File: src/rtl/clkdiv_if.sv
// rtl/clkdiv_if.sv - control and status bundle for the clock divider
interface clkdiv_if #(
  parameter int unsigned CNT_W = 32
);
  logic             en;
  logic             busy;
  logic             clk_div;
  logic [CNT_W-1:0] clkcount;

  modport master (
    output en,
    output busy,
    input  clk_div,
    input  clkcount
  );

  modport slave (
    input  en,
    input  busy,
    output clk_div,
    output clkcount
  );
endinterface

File: src/rtl/clkdiv.sv
// rtl/clkdiv.sv - programmable even clock divider with saturating run-length counter
module clkdiv #(
  parameter int unsigned DIV   = 4,
  parameter int unsigned CNT_W = 32
) (
  input  logic     clk,
  input  logic     rst,
  clkdiv_if.slave  bus
);
  // Last phase index of each half period; the divided clock toggles when ph reaches it.
  localparam logic [31:0] HALF_M1 = 32'(DIV / 2 - 1);
  localparam logic [CNT_W-1:0] CNT_MAX = {CNT_W{1'b1}};
  localparam logic [CNT_W-1:0] CNT_ONE = {{(CNT_W-1){1'b0}}, 1'b1};

  // Declaration values give a clean start even when rst is never asserted.
  logic [31:0]      ph_q       = '0;
  logic             clk_div_q  = 1'b0;
  logic [CNT_W-1:0] clkcount_q = '0;

  logic [31:0]      ph_d;
  logic             clk_div_d;
  logic [CNT_W-1:0] clkcount_d;
  logic             active;

  // Next-state: run the phase counter while enabled and busy, otherwise park low at phase 0.
  always_comb begin
    active     = bus.en & bus.busy;
    ph_d       = ph_q;
    clk_div_d  = clk_div_q;
    clkcount_d = clkcount_q;
    if (!active) begin
      ph_d      = '0;
      clk_div_d = 1'b0;
    end else if (ph_q == HALF_M1) begin
      ph_d      = '0;
      clk_div_d = ~clk_div_q;
      // Count only rising edges, and hold at all-ones instead of wrapping.
      if (!clk_div_q && (clkcount_q != CNT_MAX)) begin
        clkcount_d = clkcount_q + CNT_ONE;
      end
    end else begin
      ph_d = ph_q + 32'd1;
    end
  end

  // State registers with synchronous reset taking priority over activity.
  always_ff @(posedge clk) begin
    if (rst) begin
      ph_q       <= '0;
      clk_div_q  <= 1'b0;
      clkcount_q <= '0;
    end else begin
      ph_q       <= ph_d;
      clk_div_q  <= clk_div_d;
      clkcount_q <= clkcount_d;
    end
  end

  assign bus.clk_div  = clk_div_q;
  assign bus.clkcount = clkcount_q;
endmodule

File: src/flat_wrapper.sv
// flat-port wrapper written by rule: the top's interface ports become plain ports
module clkdiv_flat 
#(
  parameter int unsigned DIV   = 4,
  parameter int unsigned CNT_W = 32
)
  (clk, rst, bus_en, bus_busy, bus_clk_div, bus_clkcount);
  clkdiv_if #(.CNT_W(CNT_W)) bus_i ();
  input  logic clk;
  input  logic rst;
  input wire logic [$bits(bus_i.en)-1:0] bus_en;
  input wire logic [$bits(bus_i.busy)-1:0] bus_busy;
  output wire logic [$bits(bus_i.clk_div)-1:0] bus_clk_div;
  output wire logic [$bits(bus_i.clkcount)-1:0] bus_clkcount;
  assign bus_i.en = bus_en;
  assign bus_i.busy = bus_busy;
  assign bus_clk_div = bus_i.clk_div;
  assign bus_clkcount = bus_i.clkcount;
  clkdiv #(.DIV(DIV), .CNT_W(CNT_W)) u_core (.clk(clk), .rst(rst), .bus(bus_i));
endmodule
File: config.mk
export PLATFORM = asap7
export DESIGN_NAME = clkdiv_flat
export DESIGN_NICKNAME = d
export VERILOG_FILES = /design/src/rtl/clkdiv_if.sv /design/src/rtl/clkdiv.sv /design/src/flat_wrapper.sv
export SDC_FILE = /design/constraint.sdc
export NUM_CORES = 1
export LEC_CHECK = 0
export ABC_AREA = 1
export CAP_MARGIN = 5
export CORE_AREA = 1 1 10.2 12.6
export CORNER = BC
export CTS_CLUSTER_DIAMETER = 50
export DETAILED_ROUTE_END_ITERATION = 10
export DIE_AREA = 0 0 11.2 13.6
export DONT_BUFFER_PORTS = 1
export GPL_TIMING_DRIVEN = 0
export PLACE_DENSITY = 0.81
export SLEW_MARGIN = 20
export SYNTH_ARGS = -nofsm -noshare
export SYNTH_HDL_FRONTEND = slang
export SYNTH_SLANG_ARGS = --single-unit
File: constraint.sdc
# times in ps, capacitances in fF
create_clock -name clk -period 250 [get_ports clk]
set_clock_uncertainty 10 [all_clocks]
set_input_delay 50 -clock clk [delete_from_list [all_inputs] [get_ports clk]]
set_output_delay 50 -clock clk [all_outputs]
set_load 5 [all_outputs]
==> run_results.csv, run 1 <==
group,metric,value,unit
power,clkPwrFrac,0.440,
routing,wirelength,1.12,mm
cts,cts.root.buffer_cell,"BUFx4",
setup_path,crit_chain,"NOR2x1 -> NAND2x1 -> NOR2x1 -> NAND2x2 -> NOR3x2 -> NOR2x2 -> BUFx3 -> NAND2x1 -> AOI21x1",
synthesis,yosys_warnings,1,
placed_design,gp_congestion,0.549,
routing,avgRoutedWirePerCell,1.70,microns
setup_path,critPathRequiredTime,275,ps
cts,clock_latency,46,ps
setup_path,path_delay_family,"simple AND/OR/NAND/NOR gates",
setup_path,endpoint_kind,"register",
timing,drv_slew,0,
setup_path,cp_slowest_stage_delay,53,ps
global_route,grt_pass1_wl,1.86,mm
synthesis,synthesis.nets,562,
power,pwr-share-seq,0.525,
setup_path,crit_arrival,263,ps
setup_path,crit_path_start_kind,"register",
setup_path,crit_buf_inv,1,
power,switching_share,0.221,
power,power.switching,0.165,mW
routing,dr.first_iter.drc_count,42,
routing,dr.pass1.iters,3,
routing,drc,0,
synthesis,synthCells,558,
setup_path,ff2ff_setup_slack,11,ps
power,combPwrFrac,0.035,
global_route,grt_overflow,0,
cts,cts.sinks,65,
cts,cts_tree,"built",
cells_and_area,final.fill_count,579,
setup_path,r2r_end,"u_core.bus.clkcount[6]$_SDFFE_PP0P_",
timing,relSlewSlack,0.756,
cells_and_area,drive_gt1_frac,0.166,
routing,via_per_inst,6.44,
status,outcome,"completed",
cts,cts.clk_slew.worst_paths,17,ps
cells_and_area,area_delta_synth_final,6.77,%
floorplan,rows,42,
setup_path,cp-endpoint,"u_core.bus.clkcount[6]$_SDFFE_PP0P_",
cells_and_area,fin_nets,573,
synthesis,ys_ff_latch,65,
timing,worst_slew_pin_slew,78.1,ps
global_route,grt_max_degree,11,
placed_design,dp_hpwl,891,microns
synthesis,ys_seq_area_frac,0.292,
timing,setup_tns,0,ps
synthesis,synth_area,64.8,sq um
global_route,first_global_vias,4202,
timing,finalWorstPathRequiredPeriod,239,ps
synthesis,synth_cell_types,26,
worst_hold_path,hp-class,"in -> reg",
routing,ant_nets,0,
placed_design,post-place-ws,10.2,ps
setup_path,crit_type,"reg -> reg",
floorplan,initial_core_util,0.626,
floorplan,core_area,103,sq um
setup_path,r2r-start,"u_core.bus.clkcount[11]$_SDFFE_PP0P_",
cts,clockBufferDepth,2,
power,ir_drop,3840,uV
setup_path,slowest_stage,"DFFHQNx1",
job,drv_cap,0,
timing,grt_setup_unrepaired,"false",
floorplan,dieWidth,11.2,microns
power,p_leak,40.9,nW
power,p_int,0.582,mW
timing,finalSetupViolCount,0,
timing,fin_hold_ws,2.80,ps
cells_and_area,post-route-cell-area,69.2,sq um
floorplan,dieHeight,13.6,microns
timing,period_share,0.955,
floorplan,die_area,152,sq um
setup_path,worstSetupPathDepth,9,
synthesis,syn_area_per_cell,0.116,sq um
power,power_per_cell_area,10800,nW/um^2
setup_path,crit_path_start,"u_core.bus.clkcount[11]$_SDFFE_PP0P_",
timing,final.setup.worst_slack,11.2,ps
cts,cts-buffers-inserted,9,
placed_design,port_buffers,0,
routing,vias,4238,
setup_path,worst-path-max-fanout,10,
placed_design,place_area,67.3,sq um
global_route,track_usage,0.0955,
timing,clock.fmax,4.19,GHz
cts,ctsHoldBuffers,0,
setup_path,reg2regPathDepth,9,
timing,hold_violations,0,
cells_and_area,antenna_cells,0,
floorplan,io_pins,37,
cts,htree_num_levels,3,
cts,post-cts-setup-buffers,0,
[sequential cells by signal, indices dropped and copies added (netlist names)]
register	flops
u_core.bus.clk_div	1
u_core.bus.clkcount	32
u_core.ph_q	32
[cell usage after synthesis]
cell | n | area share
AND2x2 | 14 | 0.019
DFFHQNx1 | 65 | 0.29
OR4x1 | 6 | 0.0094
BUFx6f | 3 | 0.0067
OA21x2 | 12 | 0.019
NAND3x1 | 12 | 0.030
INVx1 | 66 | 0.045
OAI21x1 | 9 | 0.016
NOR2x2 | 3 | 0.0067
NOR2x1 | 92 | 0.12
BUFx4f | 1 | 0.0018
INVx2 | 4 | 0.0036
INVx4 | 1 | 0.0013
AND4x1 | 6 | 0.0094
BUFx2 | 4 | 0.0045
AND3x1 | 27 | 0.036
XOR2x2 | 23 | 0.057
AOI21x1 | 46 | 0.083
NOR3x2 | 1 | 0.0045
NAND2x2 | 2 | 0.0045
XNOR2x2 | 1 | 0.0025
AO21x1 | 8 | 0.011
NAND2x1 | 136 | 0.18
NOR3x1 | 7 | 0.017
OR2x2 | 3 | 0.0040
BUFx3 | 6 | 0.0081
[how the worst min path moves through the flow]
stage                     slack [ps]                                    to  cells after the start                            startpoint
after floorplan                   29  u_core.bus.clkcount[31]$_SDFFE_PP0P_                      1  u_core.bus.clkcount[31]$_SDFFE_PP0P_
after global placement            33            u_core.ph_q[30]$_SDFF_PP0_                      1            u_core.ph_q[30]$_SDFF_PP0_
after detailed placement          33            u_core.ph_q[30]$_SDFF_PP0_                      1            u_core.ph_q[30]$_SDFF_PP0_
after CTS                          2   u_core.bus.clkcount[5]$_SDFFE_PP0P_                      2                                   rst
after global routing               1       u_core.bus.clk_div$_SDFFE_PP0P_                      2                                bus_en
final                              3   u_core.bus.clkcount[5]$_SDFFE_PP0P_                      2                                   rst
[cells by family (layout without fill, tap and decap cells)]
family | count (synthesis) | count (layout) | synth area share
simple gates | 309 | 309 | 0.449
xor+xnor | 24 | 24 | 0.0594
flops | 65 | 65 | 0.292
compound gates | 75 | 75 | 0.129
buf+inv | 85 | 101 | 0.0706
[cells in the final DEF (no fill, tap or decap), types with 7 or more instances in the layout]
cell and n:
BUFx4 9, DFFHQNx1 64, NOR3x1 7, NAND2x1 136, AND2x2 14, INVx1 66, AO21x1 8, AOI21x1 46
AND3x1 27, OA21x2 12, XOR2x2 23, OAI21x1 9, NAND3x1 12, NOR2x1 92
[per-layer routing]
metal	wire, microns	vias to the layer above	track usage
M7	0	-	0
M2	385	2306	0.173
M4	71	33	0.0284
M6	0	0	0
M3	626	140	0.227
M5	33	0	0.0284
M1	-	1759	-
[stage by stage]
stage	std cells	util	total power, mW
6_report	658	0.669	0.747
5_1_grt	658	0.669	0.761
4_1_cts	658	0.668	0.748
3_5_place_dp	642	0.650	0.433
3_3_place_gp	642	0.650	0.433
2_1_floorplan	558	-	0.430
[layout make-up]
| class | count | area, sq um | area share |
|---|---|---|---|
| Clock buffer | 16 | 1.92 | 0.0278 |
| Tap cell | 84 | 2.45 | 0.0354 |
| Inverter | 71 | 3.21 | 0.0464 |
| Buffer | 14 | 1.37 | 0.0198 |
| Multi-Input combinational cell | 408 | 41.3 | 0.597 |
| Sequential cell | 65 | 19.0 | 0.274 |
[power groups by stage]
stage,Combinational (mW),Clock [mW],Sequential (mW)
2_1_floorplan,0.0232,0,0.407
3_5_place_dp,0.0262,0,0.407
4_1_cts,0.0263,0.329,0.393
6_report,0.0261,0.329,0.393
5_1_grt,0.0272,0.341,0.392
3_3_place_gp,0.0259,0,0.407
[repair_timing]
item	CTS	global route
gates resized for setup	0	1
endpoints found under the setup margin	0	3
endpoints found under the hold margin	0	0
No activity file was read; power rests on OpenSTA's default activity.
==> run 2, diff against run 1 <==
ABC_AREA = not set   (was 1)
CORE_AREA = 1.5 1.5 9.3 11.4   (was 1 1 10.2 12.6)
DIE_AREA = 0 0 10.8 12.9   (was 0 0 11.2 13.6)
PLACE_DENSITY = 0.8   (was 0.81)
==> run 2 against run 1 <==
Net effect:
- the flow now finishes with violations (negative setup slack)
- cell count shrank 27%
- clock-buffer cell count shrank 1
- cell area shrank 21%
- setup slack lost 11 ps
- synthesized cell count shrank 37%
- wire length shrank 19%
- critical path depth shrank 2
==> run_results.csv, run 2 <==
group,metric,value,unit
floorplan,core_area,75.6,sq um
power,ir_drop,3860,uV
cts,clock_latency,47,ps
cells_and_area,final_cell_mix,"DFFHQNx1, BUFx3, INVx1",
setup_path,reg2regPathDepth,7,
cts,htree_num_levels,3,
cts,cts.clk_slew.worst_paths,27,ps
global_route,grt_pass1_wl,1.40,mm
power,pwr-share-seq,0.513,
cells_and_area,fin_util,0.721,
synthesis,ys_ff_latch,65,
timing,period_share,1.00,
cells_and_area,area_delta_synth_final,17.6,%
setup_path,cp_slowest_stage_delay,53,ps
global_route,grt_max_degree,12,
cells_and_area,multi_input_area,25.0,sq um
setup_path,r2r_end,"u_core.ph_q[31]$_SDFF_PP0_",
setup_path,crit_path_start,"u_core.ph_q[17]$_SDFF_PP0_",
synthesis,ys_top_cells_by_count,"DFFHQNx1, INVx1, AND3x1",
routing,ant_nets,0,
setup_path,crit_type,"reg -> reg",
setup_path,slowest_stage,"DFFHQNx2",
setup_path,cp-endpoint,"u_core.ph_q[31]$_SDFF_PP0_",
routing,vias,3343,
synthesis,ys_seq_area_frac,0.409,
routing,via_per_inst,6.98,
cts,cts-buffers-inserted,9,
synthesis,yosys_warnings,1,
cells_and_area,final.fill_count,382,
synthesis,synth.most_common_cell,"DFFHQNx1",
setup_path,crit_buf_inv,1,
floorplan,die_area,139,sq um
power,p_leak,37.9,nW
setup_path,worst-path-max-fanout,8,
cells_and_area,antenna_cells,0,
timing,finalSetupViolCount,1,
cts,clockBufferDepth,2,
synthesis,synth_ff_type,"DFFHQNx1",
synthesis,synth_top_area_share,0.409,
floorplan,io_pins,37,
floorplan,dieHeight,12.9,microns
timing,worst_slew_pin_slew,61.8,ps
synthesis,synthCells,350,
setup_path,critPathRequiredTime,278,ps
synthesis,postSynth.asyncResetShare,0,
global_route,track_usage,0.0781,
power,clkPwrFrac,0.461,
timing,final.setup.worst_slack,-0.210,ps
setup_path,crit_chain,"OR4x1 -> OR3x1 -> OR4x1 -> BUFx3 -> OR5x1 -> XOR2x2 -> AND2x4",
routing,avgRoutedWirePerCell,1.89,microns
synthesis,syn_area_per_cell,0.133,sq um
timing,grt_setup_unrepaired,"true",
timing,hold_violations,0,
cts,cts.sinks,65,
status,failed_checks,"negative setup slack",
setup_path,endpoint_kind,"register",
setup_path,path_delay_family,"simple AND/OR/NAND/NOR gates",
power,power_per_cell_area,13900,nW/um^2
setup_path,crit_path_start_kind,"register",
synthesis,synth_area,46.4,sq um
synthesis,yosysTopAreaCell,"DFFHQNx1",
power,power.switching,0.163,mW
floorplan,rows,36,
timing,fin_hold_ws,11.2,ps
cells_and_area,fin_nets,406,
timing,finalWorstPathRequiredPeriod,250,ps
timing,clock.fmax,4.00,GHz
global_route,first_global_vias,3053,
power,p_int,0.596,mW
worst_hold_path,hp-start,"rst",
routing,dr.pass1.iters,4,
timing,drv_slew,0,
routing,drc,0,
floorplan,dieWidth,10.8,microns
cells_and_area,final_common_cell,"DFFHQNx1",
power,switching_share,0.215,
timing,relSlewSlack,0.807,
floorplan,initial_core_util,0.614,
cts,cts_tree,"built",
synthesis,synth_cell_types,30,
worst_hold_path,hp-class,"in -> reg",
global_route,grt_overflow,0,
power,combPwrFrac,0.026,
cells_and_area,seq_area,19.1,sq um
setup_path,ff2ff_setup_slack,-0.2,ps
synthesis,ys_top_cells_by_area,"DFFHQNx1, AND3x1, OR4x1, NAND2x1, INVx1",
placed_design,gp_congestion,0.560,
setup_path,r2r-start,"u_core.ph_q[17]$_SDFF_PP0_",
placed_design,port_buffers,0,
placed_design,dp_hpwl,619,microns
setup_path,worstSetupPathDepth,7,
job,drv_cap,0,
cells_and_area,drive_gt1_frac,0.366,
synthesis,synthesis.nets,354,
status,outcome,"finished with violations",
routing,dr.first_iter.drc_count,52,
cts,cts.root.buffer_cell,"BUFx2",
setup_path,crit_path_frequent_cell,"OR4x1",
routing,wirelength,903,microns
setup_path,crit_arrival,278,ps
## run 2: cell types whose count changed in the layout (fill, tap and decap cells not counted), moves of 14 or more
cell | before | now
AOI21x1 | 46 | 4
INVx1 | 66 | 38
XOR2x2 | 23 | 4
BUFx3 | 6 | 41
OR3x1 | 0 | 19
OR4x1 | 6 | 21
NOR2x1 | 92 | 10
OR2x2 | 3 | 17
NAND2x1 | 136 | 25
BUFx2 | 5 | 19
## run 2: power groups by stage
stage / Clock (mW) / Sequential (mW) / Combinational [mW]
finish: 0.350 / 0.390 / 0.0197
global route: 0.363 / 0.390 / 0.0205
CTS: 0.351 / 0.390 / 0.0188
detailed placement: 0 / 0.407 / 0.0170
global placement: 0 / 0.407 / 0.0169
floorplan: 0 / 0.406 / 0.0148
## run 2: what timing repair did
action / 4_1_cts / 5_1_grt
hold buffers: 2 / 1
hold endpoints to repair: 1 / 1
cloned: 0 / 1
setup endpoints to repair: 24 / 20
pin swaps: 4 / 6
gates resized for setup: 10 / 6
setup buffers: 18 / 19
## run 2: worst min-delay path: stages
cell,delay [ps]
OR5x1,13
OR4x1,13
OAI21x1,5
## run 2: logic make-up (layout without fill, tap and decap cells)
kind of cell              Yosys count  in the layout  share of synthesized area
and+or+nand+nor                   180            180                      0.384
xor gates and xnor gates           14             14                     0.0484
DFF                                65             65                      0.409
buffers and inverters              49            106                     0.0553
AOI/OAI and AO/OA                  42             42                      0.103
## run 2: metal layers
metal | vias up | routed length [microns] | track usage
M1 | 1336 | - | -
M2 | 1799 | 320 | 0.157
M3 | 173 | 482 | 0.171
M4 | 35 | 65 | 0.0190
M5 | 0 | 34 | 0.0309
M6 | 0 | 0 | 0
M7 | - | 0 | 0
## run 2: through the flow
step	setup TNS, ps	std cells	setup WS (ps)	cell area, sq um	power [mW]
2_1_floorplan	-7.61	350	-4.52	46.5	0.421
3_3_place_gp	-164	422	-16.8	48.6	0.423
3_5_place_dp	-183	422	-17.0	48.6	0.424
4_1_cts	0	458	0.154	52.6	0.759
5_1_grt	-11.9	479	-4.37	54.5	0.774
6_report	-0.210	479	-0.210	54.5	0.760
## run 2: how the worst min path moves through the flow
stage                                                end  cells after the start  slack (ps)
global route        u_core.bus.clkcount[31]$_SDFFE_PP0P_                      3          10
finish              u_core.bus.clkcount[31]$_SDFFE_PP0P_                      3          11
detailed placement            u_core.ph_q[23]$_SDFF_PP0_                      1          30
CTS                      u_core.bus.clk_div$_SDFFE_PP0P_                      2           2
floorplan                     u_core.ph_q[23]$_SDFF_PP0_                      1          28
global placement              u_core.ph_q[23]$_SDFF_PP0_                      1          29
## run 2: final cells by class
| type | instances | area share |
|---|---|---|
| Timing Repair Buffer | 41 | 0.0650 |
| Clock buffer | 15 | 0.0364 |
| Inverter | 38 | 0.0305 |
| Clock inverter | 1 | 0.00187 |
| Tap cell | 72 | 0.0385 |
| Multi-Input combinational cell | 236 | 0.459 |
| Sequential cell | 65 | 0.351 |
| Buffer | 11 | 0.0182 |
==> run 3, diff against run 2 <==
MAX_ROUTING_LAYER = M5   (was not set)
SETUP_SLACK_MARGIN = 15.0   (was not set)
==> run 3 against run 2 <==
Net effect:
- the run now ends clean
- global-route usage up 3.0 points
- register-to-register slack better by 9 ps
- sequential share of layout area decreased by 1.8 points
- power decreased by 10%
- combinational power up 3%
- first-iteration DRC count increased by 52%
- via count grew 4.3%
- utilization rose by 4.0 points
- critical path depth is the same
- clock-buffer cell count is the same
- hold slack got worse by 7.8 ps
- highest routed layer unchanged
==> run_results.csv, run 3 (synthesis gave the netlist of run 2 again) <==
group,metric,value,unit
routing,wirelength,957,microns
cts,clock_latency,46,ps
cts,cts_tree,"built",
setup_path,crit_buf_inv,1,
timing,relSlewSlack,0.815,
floorplan,die_area,139,sq um
cells_and_area,instances_no_fill,509,
status,outcome,"completed",
timing,grt_setup_unrepaired,"true",
worst_hold_path,hp-class,"in -> reg",
routing,avgRoutedWirePerCell,1.88,microns
cts,clockBufferDepth,2,
cells_and_area,final.fill_count,334,
cts,cts-buffers-inserted,9,
cells_and_area,antenna_cells,0,
cells_and_area,drive_gt1_frac,0.414,
cells_and_area,final_cell_mix,"BUFx3, DFFHQNx1, INVx1",
routing,ant_nets,0,
placed_design,placed_cells,422,
power,p_leak,42.7,nW
timing,period_share,0.965,
floorplan,dieHeight,12.9,microns
setup_path,crit_arrival,269,ps
global_route,grt_pass1_wl,1.50,mm
cells_and_area,final_common_cell,"BUFx3",
cts,htree_num_levels,3,
power,power.switching,0.152,mW
setup_path,ff2ff_setup_slack,9,ps
setup_path,endpoint_kind,"register",
setup_path,cp_slowest_stage_delay,48,ps
job,drv_cap,0,
global_route,grt_max_degree,12,
cells_and_area,multi_input_area,25.8,sq um
timing,hold_violations,0,
placed_design,place_area,48.9,sq um
cts,cts.sinks,65,
timing,final.setup.worst_slack,8.79,ps
worst_hold_path,holdPathStages,2,
power,ir_drop,2470,uV
floorplan,dieWidth,10.8,microns
worst_hold_path,hold_end,"u_core.bus.clk_div$_SDFFE_PP0P_",
power,p_int,0.530,mW
timing,fin_hold_ws,3.43,ps
setup_path,reg2regPathDepth,7,
cells_and_area,post-route-cell-area,57.5,sq um
power,combPwrFrac,0.030,
placed_design,post-place-ws,-15.3,ps
timing,clock.fmax,4.15,GHz
cts,cts.root.buffer_cell,"BUFx2",
placed_design,port_buffers,0,
setup_path,crit_path_frequent_cell,"OR3x1",
cells_and_area,seq_area,19.1,sq um
setup_path,r2r-start,"u_core.bus.clkcount[12]$_SDFFE_PP0P_",
setup_path,crit_path_start_kind,"register",
placed_design,gp_congestion,0.602,
power,power,0.682,mW
cts,cts.clk_slew.worst_paths,24,ps
routing,vias,3488,
floorplan,initial_core_util,0.614,
setup_path,worst-path-max-fanout,8,
power,pwr-share-seq,0.571,
timing,finalWorstPathRequiredPeriod,241,ps
global_route,track_usage,0.108,
floorplan,rows,36,
setup_path,critPathRequiredTime,277,ps
timing,drv_slew,0,
power,clkPwrFrac,0.399,
setup_path,crit_chain,"OR3x1 -> OR3x1 -> OR4x1 -> BUFx6f -> NAND3x2 -> XNOR2x2 -> AND2x2",
routing,m2_length,316,microns
placed_design,dp_hpwl,620,microns
routing,drc,0,
worst_hold_path,hp-start,"bus_busy",
setup_path,path_delay_family,"simple AND/OR/NAND/NOR gates",
setup_path,slowest_stage,"DFFHQNx1",
routing,via_per_inst,6.85,
setup_path,worstSetupPathDepth,7,
cells_and_area,fin_nets,436,
setup_path,crit_type,"reg -> reg",
floorplan,core_area,75.6,sq um
timing,worst_slew_pin_slew,59.1,ps
routing,dr.first_iter.drc_count,79,
timing,finalSetupViolCount,0,
global_route,grt_overflow,0,
routing,wl_m4,87,microns
global_route,first_global_vias,3340,
setup_path,r2r_end,"u_core.bus.clkcount[0]$_SDFFE_PP0P_",
routing,dr.pass1.iters,3,
floorplan,io_pins,37,
routing,wl_m3,520,microns
power,power_per_cell_area,11900,nW/um^2
power,switching_share,0.223,
cells_and_area,area_delta_synth_final,24.0,%
-- run 3: cell types whose count changed in the layout (fill, tap and decap cells not counted), sizes merged --
| cell | previous run | this run |
|---|---|---|
| BUF | 67 | 96 |
| NAND3 | 4 | 5 |
-- run 3: cell type report --
| class | instances | share of cell area |
|---|---|---|
| well taps | 72 | 0.0365 |
| clock buffers | 15 | 0.0261 |
| repair buffers | 70 | 0.108 |
| multi-input cells | 237 | 0.448 |
| inverters | 38 | 0.0289 |
| plain buffers | 11 | 0.0188 |
| clock inverters | 1 | 0.00127 |
| flip-flops and latches | 65 | 0.332 |
-- run 3: repair_timing --
item,4_1_cts,5_1_grt
endpoints found under the setup margin,60,37
resized for setup,16,4
pin swaps,29,26
setup buffers,44,22
cloned,3,0
endpoints found under the hold margin,1,0
hold buffers,2,0
-- run 3: worst max path at each step --
stage | start | to | slack, ps
global placement | u_core.bus.clkcount[24]$_SDFFE_PP0P_ | u_core.bus.clkcount[0]$_SDFFE_PP0P_ | -14
finish | u_core.bus.clkcount[12]$_SDFFE_PP0P_ | u_core.bus.clkcount[0]$_SDFFE_PP0P_ | 9
global route | u_core.bus.clkcount[16]$_SDFFE_PP0P_ | u_core.bus.clkcount[0]$_SDFFE_PP0P_ | 5
floorplan | u_core.ph_q[0]$_SDFF_PP0_ | u_core.ph_q[31]$_SDFF_PP0_ | -5
detailed placement | u_core.bus.clkcount[25]$_SDFFE_PP0P_ | u_core.bus.clkcount[0]$_SDFFE_PP0P_ | -15
CTS | u_core.bus.clkcount[4]$_SDFFE_PP0P_ | u_core.bus.clkcount[0]$_SDFFE_PP0P_ | 9
-- run 3: layer usage --
metal | up-vias | GRT usage | share of wire
M4 | 35 | 0.0255 | 0.091
M7 | - | - | 0
M1 | 1395 | - | -
M5 | 0 | 0.0261 | 0.033
M6 | 0 | - | 0
M2 | 1881 | 0.159 | 0.33
M3 | 177 | 0.188 | 0.54
-- run 3: power by group through the flow --
stage	combinational, mW	sequential [mW]	clock (mW)
floorplan	0.0149	0.406	0
global placement	0.0172	0.407	0
detailed placement	0.0173	0.407	0
CTS	0.0201	0.390	0.273
global route	0.0211	0.390	0.284
finish	0.0203	0.390	0.272
-- run 3: through the flow --
stage	setup TNS [ps]	util
2_1_floorplan	-4.51	-
3_3_place_gp	-111	0.648
3_5_place_dp	-138	0.648
4_1_cts	0	0.731
5_1_grt	0	0.761
6_report	0	0.761
